**config.mk**
```make
export PLATFORM = ihp-sg13g2
export DESIGN_NAME = net_rate_limiter
export DESIGN_NICKNAME = d
export VERILOG_FILES = /design/src/rtl/net_rate_limiter.sv
export SDC_FILE = /design/constraint.sdc
export NUM_CORES = 1
export LEC_CHECK = 0
export CELL_PAD_IN_SITES_DETAIL_PLACEMENT = 1
export CELL_PAD_IN_SITES_GLOBAL_PLACEMENT = 1
export CORE_MARGIN = 22
export CORE_UTILIZATION = 30
export DETAILED_ROUTE_END_ITERATION = 10
export DONT_BUFFER_PORTS = 1
export GPL_ROUTABILITY_DRIVEN = 0
export PLACE_DENSITY_LB_ADDON = 0.1
export SYNTH_ARGS = -nofsm -noshare
export SYNTH_HDL_FRONTEND = slang
export SYNTH_SLANG_ARGS = --single-unit
```
**constraint.sdc**
```tcl
create_clock -name clock -period 5.5 [get_ports clock]
set_input_delay 0.55 -clock clock [delete_from_list [all_inputs] [get_ports clock]]
set_output_delay 0.55 -clock clock [all_outputs]
set_load 0.005 [all_outputs]
```
**src/rtl/net_rate_limiter.sv**
```systemverilog
// Token-bucket flit limiter for a NIC transmit stream. Each accepted flit costs one token.
// The bucket refills every rlimit_period cycles. The output is a single registered slot.
module net_rate_limiter #(
  parameter int DATA_W = 64,
  parameter int KEEP_W = 8,
  parameter int CNT_W  = 8
) (
  input  logic              clock,
  input  logic              reset,
  input  logic              in_valid,
  output logic              in_ready,
  input  logic [DATA_W-1:0] in_data,
  input  logic [KEEP_W-1:0] in_keep,
  input  logic              in_last,
  output logic              out_valid,
  input  logic              out_ready,
  output logic [DATA_W-1:0] out_data,
  output logic [KEEP_W-1:0] out_keep,
  output logic              out_last,
  input  logic [CNT_W-1:0]  rlimit_inc,
  input  logic [CNT_W-1:0]  rlimit_period,
  input  logic [CNT_W-1:0]  rlimit_size,
  output logic [31:0]       pkt_count
);

  logic [CNT_W-1:0]  tok_q, tok_d;
  logic [CNT_W-1:0]  cyc_q, cyc_d;
  logic [CNT_W-1:0]  period_eff;
  logic [CNT_W:0]    tok_sum;
  logic              refill, acc, out_fire;

  logic              out_valid_q, out_valid_d;
  logic [DATA_W-1:0] out_data_q, out_data_d;
  logic [KEEP_W-1:0] out_keep_q, out_keep_d;
  logic              out_last_q, out_last_d;
  logic [31:0]       pkt_q, pkt_d;

  // A runtime period drop below the current count wraps on the next cycle via >=.
  always_comb begin
    period_eff = (rlimit_period == '0) ? CNT_W'(1) : rlimit_period;
    refill     = (cyc_q >= period_eff - CNT_W'(1));
    cyc_d      = refill ? '0 : cyc_q + CNT_W'(1);
  end

  always_comb begin
    in_ready = !reset && (tok_q != '0) && (rlimit_size != '0) && (!out_valid_q || out_ready);
    acc      = in_valid && in_ready;
    out_fire = out_valid_q && out_ready;
    // Consume, then add, then clamp, all one bit wider so nothing wraps.
    tok_sum  = {1'b0, tok_q} - {{CNT_W{1'b0}}, acc} + (refill ? {1'b0, rlimit_inc} : '0);
    tok_d    = (tok_sum > {1'b0, rlimit_size}) ? rlimit_size : tok_sum[CNT_W-1:0];
  end

  always_comb begin
    out_valid_d = out_valid_q;
    out_data_d  = out_data_q;
    out_keep_d  = out_keep_q;
    out_last_d  = out_last_q;
    pkt_d       = pkt_q;
    if (out_fire && out_last_q) pkt_d = pkt_q + 32'd1;
    if (acc) begin
      out_valid_d = 1'b1;
      out_data_d  = in_data;
      out_keep_d  = in_keep;
      out_last_d  = in_last;
    end else if (out_fire) begin
      out_valid_d = 1'b0;
    end
  end

  always_ff @(posedge clock) begin
    if (reset) begin
      tok_q       <= '0;
      cyc_q       <= '0;
      out_valid_q <= 1'b0;
      out_data_q  <= '0;
      out_keep_q  <= '0;
      out_last_q  <= 1'b0;
      pkt_q       <= '0;
    end else begin
      tok_q       <= tok_d;
      cyc_q       <= cyc_d;
      out_valid_q <= out_valid_d;
      out_data_q  <= out_data_d;
      out_keep_q  <= out_keep_d;
      out_last_q  <= out_last_d;
      pkt_q       <= pkt_d;
    end
  end

  assign out_valid = out_valid_q;
  assign out_data  = out_data_q;
  assign out_keep  = out_keep_q;
  assign out_last  = out_last_q;
  assign pkt_count = pkt_q;

endmodule
```
==> metrics.md, run 1 <==
| Metric | Value |
|---|---|
| CP startpoint kind | input pin |
| Top_reg_cell synth | dfrbpq_1 |
| Yosys warnings | 1 |
| NetSw | between 0.7 and 0.8 mW |
| Total GRT Usage | between 6 and 7% |
| Critical path peak fanout | 8 |
| Final Hold Fails | 0 |
| Initial Utilization | between 30% and 40% |
| # hold bufs at CTS | 0 |
| Total Power | around 3.1 mW |
| Top cells by area, synth | dfrbpq_1 (48%), nand2_1 (11%), a21oi_1 (6.9%) |
| Worst endpoint required time | roughly 5.7 ns |
| Drc violations | 0 |
| Row Count | 53 |
| Post-CTS Setup Inserts | 0 |
| Relative slew slack | roughly 83% |
| Sequential area share after synthesis | around 48% |
| Max-fanout violation count | 1 |
| Die X | around 250 um |
| Final TNS setup | 0 ns |
| Failing checks | fanout limit |
| Cells along the critical path | nor4_2, buf_1, nand4_1, a221oi_1, nor3_2, or2_1, a21oi_2, buf_1, buf_1, nand3_1, a21o_1, a221oi_1, nor4_2, a221oi_1, xnor2_1, nor2_1, or4_1, nor3_2, mux2_1 |
| Mapped Area | roughly 0.013 sq mm |
| Setup-failing EPs final | 0 |
| Max Buffers Root-to-Sink | 3 |
| Setup CP Type | in -> reg |
| Largest net degree at the start of global routing | 127 |
| Antenna-violating nets left | 0 |
| Crit share post-route | 67.4% |
| Via density | just under 6 |
| Total Die Area | 0.0617 sq mm |
| Min Clock Period, post-route | ~3.7 ns |
| Setup Skew | between 0.01 and 0.015 ns |
| Total gr overflow | 0 |
| Root buf cell | buf_8 |
| Leak | roughly 1600 nW |
| Post-route cell area | 0.0146 sq mm |
| Inst Count DP | 918 |
| Critical-path top delay cell | a221oi_1 |
| Initial antenna violation count | 0 |
| Clock power frac | roughly two fifths |
| Slowest stage delay, CP | between 0.3 and 0.4 ns |
| Hpwl dp | around 25 mm |
| Iteration-0 DRC Markers | about 280 |
| Synth unique cells | 33 |
| Compound-cell area share of the yosys netlist | 13.5% |
| Top post-synthesis cells by count | nand2_1 (186), dfrbpq_1 (122), a21oi_1 (96) |
| Num CTS Buffers | between 40 and 50 |
| Core Box Area | a little over 0.04 sq mm |
| Most common cell in the netlist | nand2_1 |
| Peak supply drop | roughly 2900 uV |
| Largest family of logic cells by synthesized area | simple AND/OR/NAND/NOR gates |
| Latest clock arrival within the worst-skew pair | ~0.37 ns |
| Synth Register Bits | 122 |
| Layout Area Growth over Synthesis | 16.6% |
| Drt first pass iters | 4 |
| Mapped Cells | ~830 |
| Placement Cell Area | 0.0131 sq mm |
| Area leader, netlist | dfrbpq_1 |
| Fraction of layout cells with a size suffix above 1 | between 5 and 6% |
| Post-Route WL | roughly 31 mm |
| Crit end category | register |
| Power Internal | roughly 2.4 mW |
| Multi-input gate area | about 0.0058 sq mm |
| Mean cell area of the mapped netlist | around 15 sq um |
| Reg area | ~0.006 sq mm |
| H-tree depth | 5 |
| Fin cells | 973 |
| Mux cell area share after synthesis | under 10% |
| Post-CTS sizing | 0 |
| Tightest Hold Check Type | in -> reg |
| Vias | around 5800 |
| Simple-gate share of the synthesized area | around a quarter |
| Flop pwr share | 43.7% |
| Clock-pin slew on the worst setup and hold paths | about 0.030 ns |
| Number of global-route vias before repair | slightly above 6000 |
| XOR/XNOR Fraction of Synth Area | 5.79% |
| Finished Core Util | between 30% and 40% |
| Pins Over Slew Limit | 0 |
| CTS tree | done |
| Sw Share | 22.8% |
| Power per Cell Area | roughly 210 mW/mm^2 |
| # diodes | 0 |
| WL/cell | about 32 um |
| Fmax | 270 MHz |
| I/O pins | about 210 |
| First-pass GRT wire length | 47.4 mm |
| Layout fillers | between 2000 and 3000 |
| MaxCap Viol Count | 0 |
| Clock sink count | approximately 120 |
| Combinational Power Share | between 10% and 20% |
| Well Taps | 0 |
| Die height | 248 um |
| PortBufs | 0 |
| Top cell type's share of synthesized area | a little under half |
| RSZ-0062 raised after global routing | no |
| Crit path DAT | around 4.0 ns |
| Worst slew pin tran | roughly 0.44 ns |
| Layout net count | roughly 1100 |
| Status | finished, violations left |
## metrics by stage
| step | worst slack, ns | hold slack, ns |
|---|---|---|
| 2_1_floorplan | 2.18 | 0.283 |
| 3_3_place_gp | 1.57 | 0.310 |
| 3_5_place_dp | 1.44 | 0.315 |
| 4_1_cts | 1.83 | 0.248 |
| 5_1_grt | 1.54 | 0.204 |
| 6_report | 1.79 | 0.250 |
## area by class of cell
cell class | count | share of cell area [%]
multi-input cells | 612 | 39.8
inverters | 28 | 1.04
clock buffers | 49 | 10.3
flip-flops and latches | 122 | 40.9
repair buffers | 34 | 1.69
tie cells | 122 | 6.06
clock inverters | 6 | 0.223
## routing by layer
layer	track usage [%]	wire length [um]	vias to the layer above
Metal2	16.6	16300	2667
Metal3	11.0	14500	77
Metal1	-	-	3051
Metal5	0	0	-
Metal4	0	455	0
## worst max-delay path: cells and delay by family
kind	cells	cell delay [ns]
AO/OA/AOI/OAI	5	0.98
multiplexers	1	0.23
XOR/XNOR	1	0.21
AND/OR/NAND/NOR	9	1.41
buffers and inverters	3	0.56
## cell families (layout without fill, tap and decap cells)
logic type	Yosys count	count (layout)
AO/OA/AOI/OAI	168	168
XOR/XNOR	50	50
buffers and inverters	98	117
flip-flops	122	122
multiplexers	10	10
other	1	122
AND/OR/NAND/NOR	384	384
## placed cells by master (no fill, tap or decap), drive strengths merged, types with 10 or more instances in the layout
cell type / Yosys / routed
a21oi: 97 / 97
a221oi: 22 / 22
buf: 70 / 83
dfrbpq: 122 / 122
inv: 28 / 34
mux2: 10 / 10
nand2: 186 / 186
nand3: 21 / 21
nor2: 79 / 79
nor3: 20 / 20
nor4: 15 / 15
o21ai: 31 / 31
tiehi: 1 / 122
xnor2: 29 / 29
xor2: 21 / 21
## state kept, by name (all words and copies together), names as in the netlist
register   flops
out_keep       8
out_valid      1
tok_q          8
out_last       1
pkt_count     32
cyc_q          8
out_data      64
## path summary, 6_finish.rpt
kind	start	endpoint	slack, ns	depth (start not counted)
min	reset	pkt_count[6]	0.25	1
max reg2reg	cyc_q[5]	tok_q[1]	1.98	18
max	rlimit_period[3]	tok_q[1]	1.79	19
min reg2reg	out_data[0]	out_data[0]	0.31	2
## power groups by stage
| stage | Combinational, mW | Clock, mW | Sequential, mW |
|---|---|---|---|
| after floorplan | 0.492 | 0 | 1.34 |
| after global placement | 0.529 | 0 | 1.38 |
| after detailed placement | 0.543 | 0 | 1.38 |
| after CTS | 0.545 | 1.24 | 1.37 |
| after global routing | 0.609 | 1.30 | 1.37 |
| final | 0.542 | 1.22 | 1.36 |
No activity file was read; power rests on OpenSTA's default activity.
==> run 2: changes to the inputs <==
--- a/config.mk
+++ b/config.mk
@@ -5,6 +5,7 @@
 export SDC_FILE = /design/constraint.sdc
 export NUM_CORES = 1
 export LEC_CHECK = 0
+export ABC_AREA = 1
 export CELL_PAD_IN_SITES_DETAIL_PLACEMENT = 1
 export CELL_PAD_IN_SITES_GLOBAL_PLACEMENT = 1
 export CORE_MARGIN = 22
==> constraint.sdc (replaced) <==
create_clock -name clock -period 3.6 [get_ports clock]
set_input_delay 0.36 -clock clock [delete_from_list [all_inputs] [get_ports clock]]
set_output_delay 0.36 -clock clock [all_outputs]
set_load 0.005 [all_outputs]
==> run 2 against run 1 <==
Compared with the run above: the flow still finishes with violations (fanout limit); non-clock buffer count is 4 higher; total power is 52% higher; final area is 7.2% lower; hold slack worse by 0.20 ns; area after synthesis is 11% lower; clock power is 52% higher; via count is 15% lower; final cell count is 5.5% lower; worst setup slack worse by 1.3 ns; sequential power is 57% higher; register-to-register slack worse by 1.5 ns; critical path type is now reg -> reg; largest cell class unchanged; largest power group unchanged.
==> metrics.md, run 2 <==
| Metric | Value |
|---|---|
| Placement Cell Area | 0.0120 sq mm (was 0.0131 sq mm) |
| CP startpoint kind | register (was input pin) |
| MaxCap Viol Count | 0 (unchanged) |
| Reg2reg start | out_valid (was cyc_q[5]) |
| Hold EP | pkt_count[2] (was pkt_count[6]) |
| Drc violations | 0 (unchanged) |
| Num CTS Buffers | 49 (unchanged) |
| Failing checks | fanout limit (unchanged) |
| Crit path DAT | 3.34 ns (was 3.95 ns) |
| Clock sink count | 122 (unchanged) |
| Fmax | 321 MHz |
| CTS tree | done (unchanged) |
| Via density | 5.35 (was 5.96) |
| I/O pins | 208 (unchanged) |
| Critical path peak fanout | 3 (was 8) |
| Final Hold Fails | 0 (unchanged) |
| First-pass GRT wire length | 39.5 mm (was 47.4 mm) |
| Power per Cell Area | 350 mW/mm^2 (was 214 mW/mm^2) |
| Layout Area Growth over Synthesis | 21.7% (was 16.6%) |
| Power Internal | 3.65 mW (was 2.41 mW) |
| Worst endpoint required time | 3.83 ns (was 5.74 ns) |
| # hold bufs at CTS | 0 (unchanged) |
| Tightest Hold Check Type | in -> reg (unchanged) |
| Slowest stage delay, CP | 0.23 ns (was 0.34 ns) |
| Top cells by area, synth | dfrbpq_1 (54%), a21oi_1 (7.0%), o21ai_1 (6.2%) (was dfrbpq_1 (48%), nand2_1 (11%), a21oi_1 (6.9%)) |
| H-tree depth | 5 (unchanged) |
| Largest register FFs | 64 (unchanged) |
| Peak supply drop | 4650 uV (was 2940 uV) |
| Post-route cell area | 0.0136 sq mm (was 0.0146 sq mm) |
| Synth Register Bits | 122 (unchanged) |
| Mapped Area | 0.0111 sq mm (was 0.0125 sq mm) |
| Initial Utilization | 30.6% (was 30.7%) |
| Total GRT Usage | 6.38% (was 6.75%) |
| Post-CTS sizing | 0 (unchanged) |
| Initial antenna violation count | 0 (unchanged) |
| Largest family of logic cells by synthesized area | simple AND/OR/NAND/NOR gates (unchanged) |
| Relative slew slack | 86.7% (was 82.6%) |
| Crit end category | register (unchanged) |
| Well Taps | 0 (unchanged) |
| Mux cell area share after synthesis | 0% (was 1.45%) |
| Total gr overflow | 0 (unchanged) |
| Leak | 1410 nW (was 1620 nW) |
| Number of global-route vias before repair | 5342 (was 6116) |
| Top cell type's share of synthesized area | 53.6% (was 47.7%) |
| PortBufs | 0 (unchanged) |
| Top_reg_cell synth | dfrbpq_1 (unchanged) |
| Sequential area share after synthesis | 53.6% (was 47.7%) |
| Area leader, netlist | dfrbpq_1 (unchanged) |
| Worst slew pin tran | 0.333 ns (was 0.437 ns) |
| Total Die Area | 0.0560 sq mm (was 0.0617 sq mm) |
| XOR/XNOR Fraction of Synth Area | 2.08% (was 5.79%) |
| Combinational Power Share | 16.0% (was 17.4%) |
| Buf/Inv on CP | 4 (was 3) |
| Most common cell in the netlist | dfrbpq_1 (was nand2_1) |
| Largest net degree at the start of global routing | 34 (was 127) |
| Crit Reg-Reg Endpoint | pkt_count[31] (was tok_q[1]) |
| WL/cell | 29.0 um (was 32.1 um) |
| NetSw | 1.09 mW (was 0.712 mW) |
| Flop pwr share | 44.9% (was 43.7%) |
| Pins Over Slew Limit | 0 (unchanged) |
| Mapped Cells | 737 (was 833) |
| Critical-path top delay cell | dfrbpq_1 (was a221oi_1) |
| Max Buffers Root-to-Sink | 3 (unchanged) |
| Yosys warnings | 1 (unchanged) |
| Root buf cell | buf_8 (unchanged) |
| Simple-gate share of the synthesized area | 21.7% (was 25.7%) |
| Mean cell area of the mapped netlist | 15.1 sq um (about the same) |
| Die X | 237 um (was 248 um) |
| Die height | 237 um (was 248 um) |
| Most frequent cells in the layout | inv_1 (127), dfrbpq_1 (122), tiehi (122), a21oi_1 (86), o21ai_1 (76) (was nand2_1 (186), dfrbpq_1 (122), tiehi (122), a21oi_1 (96), nor2_1 (79)) |
| Post-CTS Setup Inserts | 0 (unchanged) |
| Top post-synthesis cells by count | dfrbpq_1 (122), inv_1 (121), a21oi_1 (86) (was nand2_1 (186), dfrbpq_1 (122), a21oi_1 (96)) |
| Iteration-0 DRC Markers | 153 (was 282) |
| Antenna-violating nets left | 0 (unchanged) |
| R2R depth | 38 (was 18) |
| Vias | 4913 (was 5795) |
| Worst hold path cell count | 1 (unchanged) |
| Top Family by Delay on Critical Path | simple AND/OR/NAND/NOR gates (unchanged) |
| Final TNS setup | 0 ns (unchanged) |
| Synth unique cells | 29 (was 33) |
| Most used cell, CP | nand2_2 |
| Worst reg-to-reg setup slack | 0.49 ns (was 1.98 ns) |
| Row Count | 50 (was 53) |
| Clock power frac | 39.1% (was 39.0%) |
| HP Start | reset (unchanged) |
| Layout net count | 1016 (was 1070) |
| Drt first pass iters | 4 (unchanged) |
| Clock-pin slew on the worst setup and hold paths | 0.02 ns (was 0.03 ns) |
| Fraction of layout cells with a size suffix above 1 | 12.6% (was 5.76%) |
| Compound-cell area share of the yosys netlist | 13.7% (was 13.5%) |
| Setup-failing EPs final | 0 (unchanged) |
| Sw Share | 23.0% (was 22.8%) |
| Hpwl dp | 21.8 mm (was 24.8 mm) |
| # diodes | 0 (unchanged) |
| Core Box Area | 0.0364 sq mm (was 0.0409 sq mm) |
| Layout fillers | 2581 (was 2938) |
| Max-fanout violation count | 1 (unchanged) |
| Min Clock Period, post-route | 3.11 ns |
| Setup Skew | 0.0329 ns (was 0.0133 ns) |
| Setup CP Type | reg -> reg (was in -> reg) |
| Most common cell after layout, fill and taps aside | inv_1 (was nand2_1) |
| Post-Route WL | 26.7 mm (was 31.2 mm) |
| Crit share post-route | between 80% and 90% |
| Latest clock arrival within the worst-skew pair | 0.38 ns (was 0.37 ns) |
| Status | finished, violations left (unchanged) |
| RSZ-0062 raised after global routing | no (unchanged) |
[run 2: changes by cell type after synthesis, moves of 14 or more]
| cell | previous run | this run |
|---|---|---|
| nor2_1 | 79 | 49 |
| nand2_1 | 186 | 70 |
| nand2_2 | 0 | 39 |
| buf_1 | 63 | 29 |
| nor2b_2 | 0 | 14 |
| inv_1 | 28 | 121 |
| o21ai_1 | 31 | 76 |
| xnor2_1 | 29 | 5 |
| nor3_1 | 18 | 39 |
| a221oi_1 | 22 | 1 |
[run 2: cell families (layout without fill, tap and decap cells)]
kind of cell,after synthesis,after routing
and+or+nand+nor,274,274
AOI/OAI and AO/OA,166,166
buffers and inverters,158,219
DFF,122,122
xor gates and xnor gates,16,16
other,1,122
[run 2: layout make-up]
type	count	area, sq um	share of cell area [%]
timing repair buffer	38	276	2.03
multi-input combinational	456	4180	30.8
clock inverter	6	32.7	0.241
inverter	126	709	5.23
sequential	122	5980	44.1
tie	122	885	6.53
clock buffer	49	1500	11.1
[run 2: metrics by stage]
stage	setup WS, ns	total power [mW]	instances	utilization, %	hold WS (ns)
after floorplan	0.769	2.72	858	-	0.259
after detailed placement	0.381	2.92	864	33.1	0.286
after global placement	0.487	2.91	864	33.1	0.279
after CTS	0.455	4.80	919	37.3	0.0418
final	0.488	4.74	919	37.3	0.0507
after global routing	0.104	5.00	919	37.3	0.0113
[run 2: layer usage]
layer / global-route usage [%] / routed length, um / vias up
Metal1: - / - / 2693
Metal2: 15.6 / 14600 / 2206
Metal3: 10.5 / 12100 / 14
Metal4: 0 / 46 / 0
Metal5: 0 / 0 / -
[run 2: how the worst max path moves through the flow]
stage                           from            end  slack (ns)  cells past startpoint
finish                     out_valid  pkt_count[31]        0.49                     38
global route               out_valid  pkt_count[31]        0.10                     38
CTS                         out_last  pkt_count[31]        0.46                     38
detailed placement  rlimit_period[5]       tok_q[5]        0.38                     33
global placement           out_ready  pkt_count[31]        0.49                     38
floorplan                  out_ready  pkt_count[31]        0.77                     38
[run 2: power groups by stage]
stage                     registers (mW)  logic [mW]  clock network (mW)
after floorplan                     2.10       0.626                   0
after global placement              2.15       0.757                   0
after detailed placement            2.15       0.766                   0
after CTS                           2.14       0.770                1.90
after global routing                2.15       0.873                1.98
final                               2.13       0.760                1.86
==> run 3: changes to the inputs <==
--- a/config.mk
+++ b/config.mk
@@ -5,7 +5,6 @@
 export SDC_FILE = /design/constraint.sdc
 export NUM_CORES = 1
 export LEC_CHECK = 0
-export ABC_AREA = 1
 export CELL_PAD_IN_SITES_DETAIL_PLACEMENT = 1
 export CELL_PAD_IN_SITES_GLOBAL_PLACEMENT = 1
 export CORE_MARGIN = 22
==> run 3 against run 2 <==
Compared with the run above: the run still ends with fanout limit unresolved; clock skew fell by 0.026 ns; total power rose by 1.1%; global-route usage rose by 0.30 points; routed wire length rose by 16%; critical endpoint is now tok_q[2].
==> metrics.md, run 3 (synthesis results as in run 1) <==
| Metric | Value |
|---|---|
| Status | finished, violations left (unchanged) |
| Failing checks | fanout limit (unchanged) |
| Post-CTS sizing | 0 (unchanged) |
| Root buf cell | buf_8 (unchanged) |
| PortBufs | 0 (unchanged) |
| Max-fanout violation count | 1 (unchanged) |
| Post-CTS Setup Inserts | 0 (unchanged) |
| Max Buffers Root-to-Sink | 3 (unchanged) |
| Crit path from | rlimit_period[3] (was out_valid) |
| Antenna-violating nets left | 0 (unchanged) |
| Cells along the critical path | nor4_2, buf_1, nand4_1, a221oi_1, nor3_2, or2_1, a21oi_2, buf_1, o21ai_1, a22oi_1, nand3_1, a21o_1, a221oi_1, xnor2_1, nor2_1, or4_1, nor3_2, buf_4, mux2_1 |
| Setup-failing EPs final | 0 (unchanged) |
| I/O pins | 208 (unchanged) |
| Final Hold Fails | 0 (unchanged) |
| Critical-path top delay cell | a221oi_1 (was dfrbpq_1) |
| Reg2reg start | pkt_count[0] (was out_valid) |
| Fmax | 307 MHz (was 321 MHz) |
| Iteration-0 DRC Markers | 261 (was 153) |
| Largest register FFs | 64 (unchanged) |
| Crit Reg-Reg Endpoint | pkt_count[29] (was pkt_count[31]) |
| Finished Core Util | 35.8% (was 37.3%) |
| Worst endpoint required time | 3.84 ns (was 3.83 ns) |
| Number of global-route vias before repair | 6160 (was 5342) |
| Tightest Hold Check Type | in -> reg (unchanged) |
| Drt first pass iters | 4 (unchanged) |
| Fraction of layout cells with a size suffix above 1 | 5.95% (was 12.6%) |
| Die height | 248 um (was 237 um) |
| Vias | 5760 (was 4913) |
| Layout net count | 1072 (was 1016) |
| Drc violations | 0 (unchanged) |
| Peak supply drop | 4880 uV (was 4650 uV) |
| CP startpoint kind | input pin (was register) |
| Initial antenna violation count | 0 (unchanged) |
| Post-Route WL | 30.9 mm (was 26.7 mm) |
| Pins Over Slew Limit | 0 (unchanged) |
| Clock-pin slew on the worst setup and hold paths | 0.02 ns (about the same) |
| Critical path peak fanout | 8 (was 3) |
| Crit share post-route | 90.4% (was 86.4%) |
| Total Power | 4.80 mW (was 4.74 mW) |
| Well Taps | 0 (unchanged) |
| Largest net degree at the start of global routing | 127 (was 34) |
| Layout Area Growth over Synthesis | 16.8% (was 21.7%) |
| Total GRT Usage | 6.69% (was 6.38%) |
| Clock sink count | 122 (unchanged) |
| Worst reg-to-reg setup slack | 0.39 ns (was 0.49 ns) |
| Power per Cell Area | 327 mW/mm^2 (was 350 mW/mm^2) |
| Setup Skew | 0.00666 ns (was 0.0329 ns) |
| # hold bufs at CTS | 0 (unchanged) |
| Most frequent cells in the layout | nand2_1 (186), dfrbpq_1 (122), tiehi (122), a21oi_1 (96), nor2_1 (79) (was inv_1 (127), dfrbpq_1 (122), tiehi (122), a21oi_1 (86), o21ai_1 (76)) |
| Hpwl dp | 24.7 mm (was 21.8 mm) |
| Crit path DAT | 3.50 ns (was 3.34 ns) |
| Leak | 1620 nW (was 1410 nW) |
| R2R depth | 15 (was 38) |
| Relative slew slack | 84.6% (was 86.7%) |
| WL/cell | 31.7 um (was 29.0 um) |
| Routed wl Metal3 | 14.1 mm (was 12.1 mm) |
| Critical path capture point | tok_q[2] (was pkt_count[31]) |
| H-tree depth | 5 (unchanged) |
| Metal4 routed WL | 167 um (was 46 um) |
| Setup CP Type | in -> reg (was reg -> reg) |
| Num CTS Buffers | 49 (unchanged) |
| Top Layer Used | Metal4 (unchanged) |
| Crit end category | register (unchanged) |
| Placement Cell Area | 0.0131 sq mm (was 0.0120 sq mm) |
| Wl on Metal2 | 16.7 mm (was 14.6 mm) |
| # diodes | 0 (unchanged) |
| Total gr overflow | 0 (unchanged) |
| Min Clock Period, post-route | 3.25 ns (was 3.11 ns) |
| Total Die Area | 0.0617 sq mm (was 0.0560 sq mm) |
| Slowest stage delay, CP | 0.33 ns (was 0.23 ns) |
| Most common cell after layout, fill and taps aside | nand2_1 (was inv_1) |
| Via density | 5.91 (was 5.35) |
| Core Box Area | 0.0409 sq mm (was 0.0364 sq mm) |
| Layout fillers | 2922 (was 2581) |
| Latest clock arrival within the worst-skew pair | 0.37 ns (was 0.38 ns) |
| Post-route cell area | 0.0146 sq mm (was 0.0136 sq mm) |
| Initial Utilization | 30.7% (was 30.6%) |
| First-pass GRT wire length | 46.8 mm (was 39.5 mm) |
| Row Count | 53 (was 50) |
| Worst slew pin tran | 0.387 ns (was 0.333 ns) |
| Final TNS setup | 0 ns (unchanged) |
| Die X | 248 um (was 237 um) |
| RSZ-0062 raised after global routing | no (unchanged) |
| MaxCap Viol Count | 0 (unchanged) |
| CTS tree | done (unchanged) |
-- run 3: changes by cell type in the layout (fill, tap and decap cells not counted), sizes merged, moves of 14 or more --
cell,previous run,this run
inv,132,34
nand2,109,186
a221oi,1,22
nor3,40,20
xnor2,5,29
nor2,55,79
nor2b,21,7
o21ai,76,31
-- run 3: cell type report --
type | instances | area (sq um) | area share [%]
clock buffer | 49 | 1500 | 10.3
clock inverter | 6 | 32.7 | 0.223
inverter | 28 | 152 | 1.04
multi-input combinational | 612 | 5820 | 39.8
sequential | 122 | 5980 | 40.8
tie | 122 | 885 | 6.05
timing repair buffer | 36 | 270 | 1.85
-- run 3: worst min-delay path by stage --
stage / from / depth (start not counted) / end
after CTS: in_data[2] / 2 / out_data[2]
final: reset / 1 / pkt_count[9]
after floorplan: cyc_q[0] / 1 / cyc_q[0]
after global placement: out_data[17] / 2 / out_data[17]
after detailed placement: out_keep[5] / 2 / out_keep[5]
after global routing: rlimit_size[7] / 2 / tok_q[7]
-- run 3: metrics by stage --
stage	setup WS [ns]	cells	hold slack [ns]
global placement	0.132	920	0.312
floorplan	0.471	954	0.283
global route	0.119	975	0.0296
CTS	0.339	975	0.0523
finish	0.346	975	0.0553
detailed placement	-0.0193	920	0.317
-- run 3: report_power, final --
part	total (mW)	switching (mW)	internal (mW)
clock network	1.86	0.537	1.32
logic	0.853	0.473	0.380
registers	2.08	0.0780	2.01
total	4.80	1.09	3.71
-- run 3: worst max-delay path, delay by kind of cell --
kind	cells	cell delay [ns]
simple gates	8	1.19
buf+inv	3	0.45
xor+xnor	1	0.18
compound gates	6	1.16
mux	1	0.16
-- run 3: layer usage --
metal | vias up | global-route usage [%]
Metal5 | - | 0
Metal2 | 2649 | 16.6
Metal1 | 3067 | -
Metal4 | 0 | 0
Metal3 | 44 | 10.8
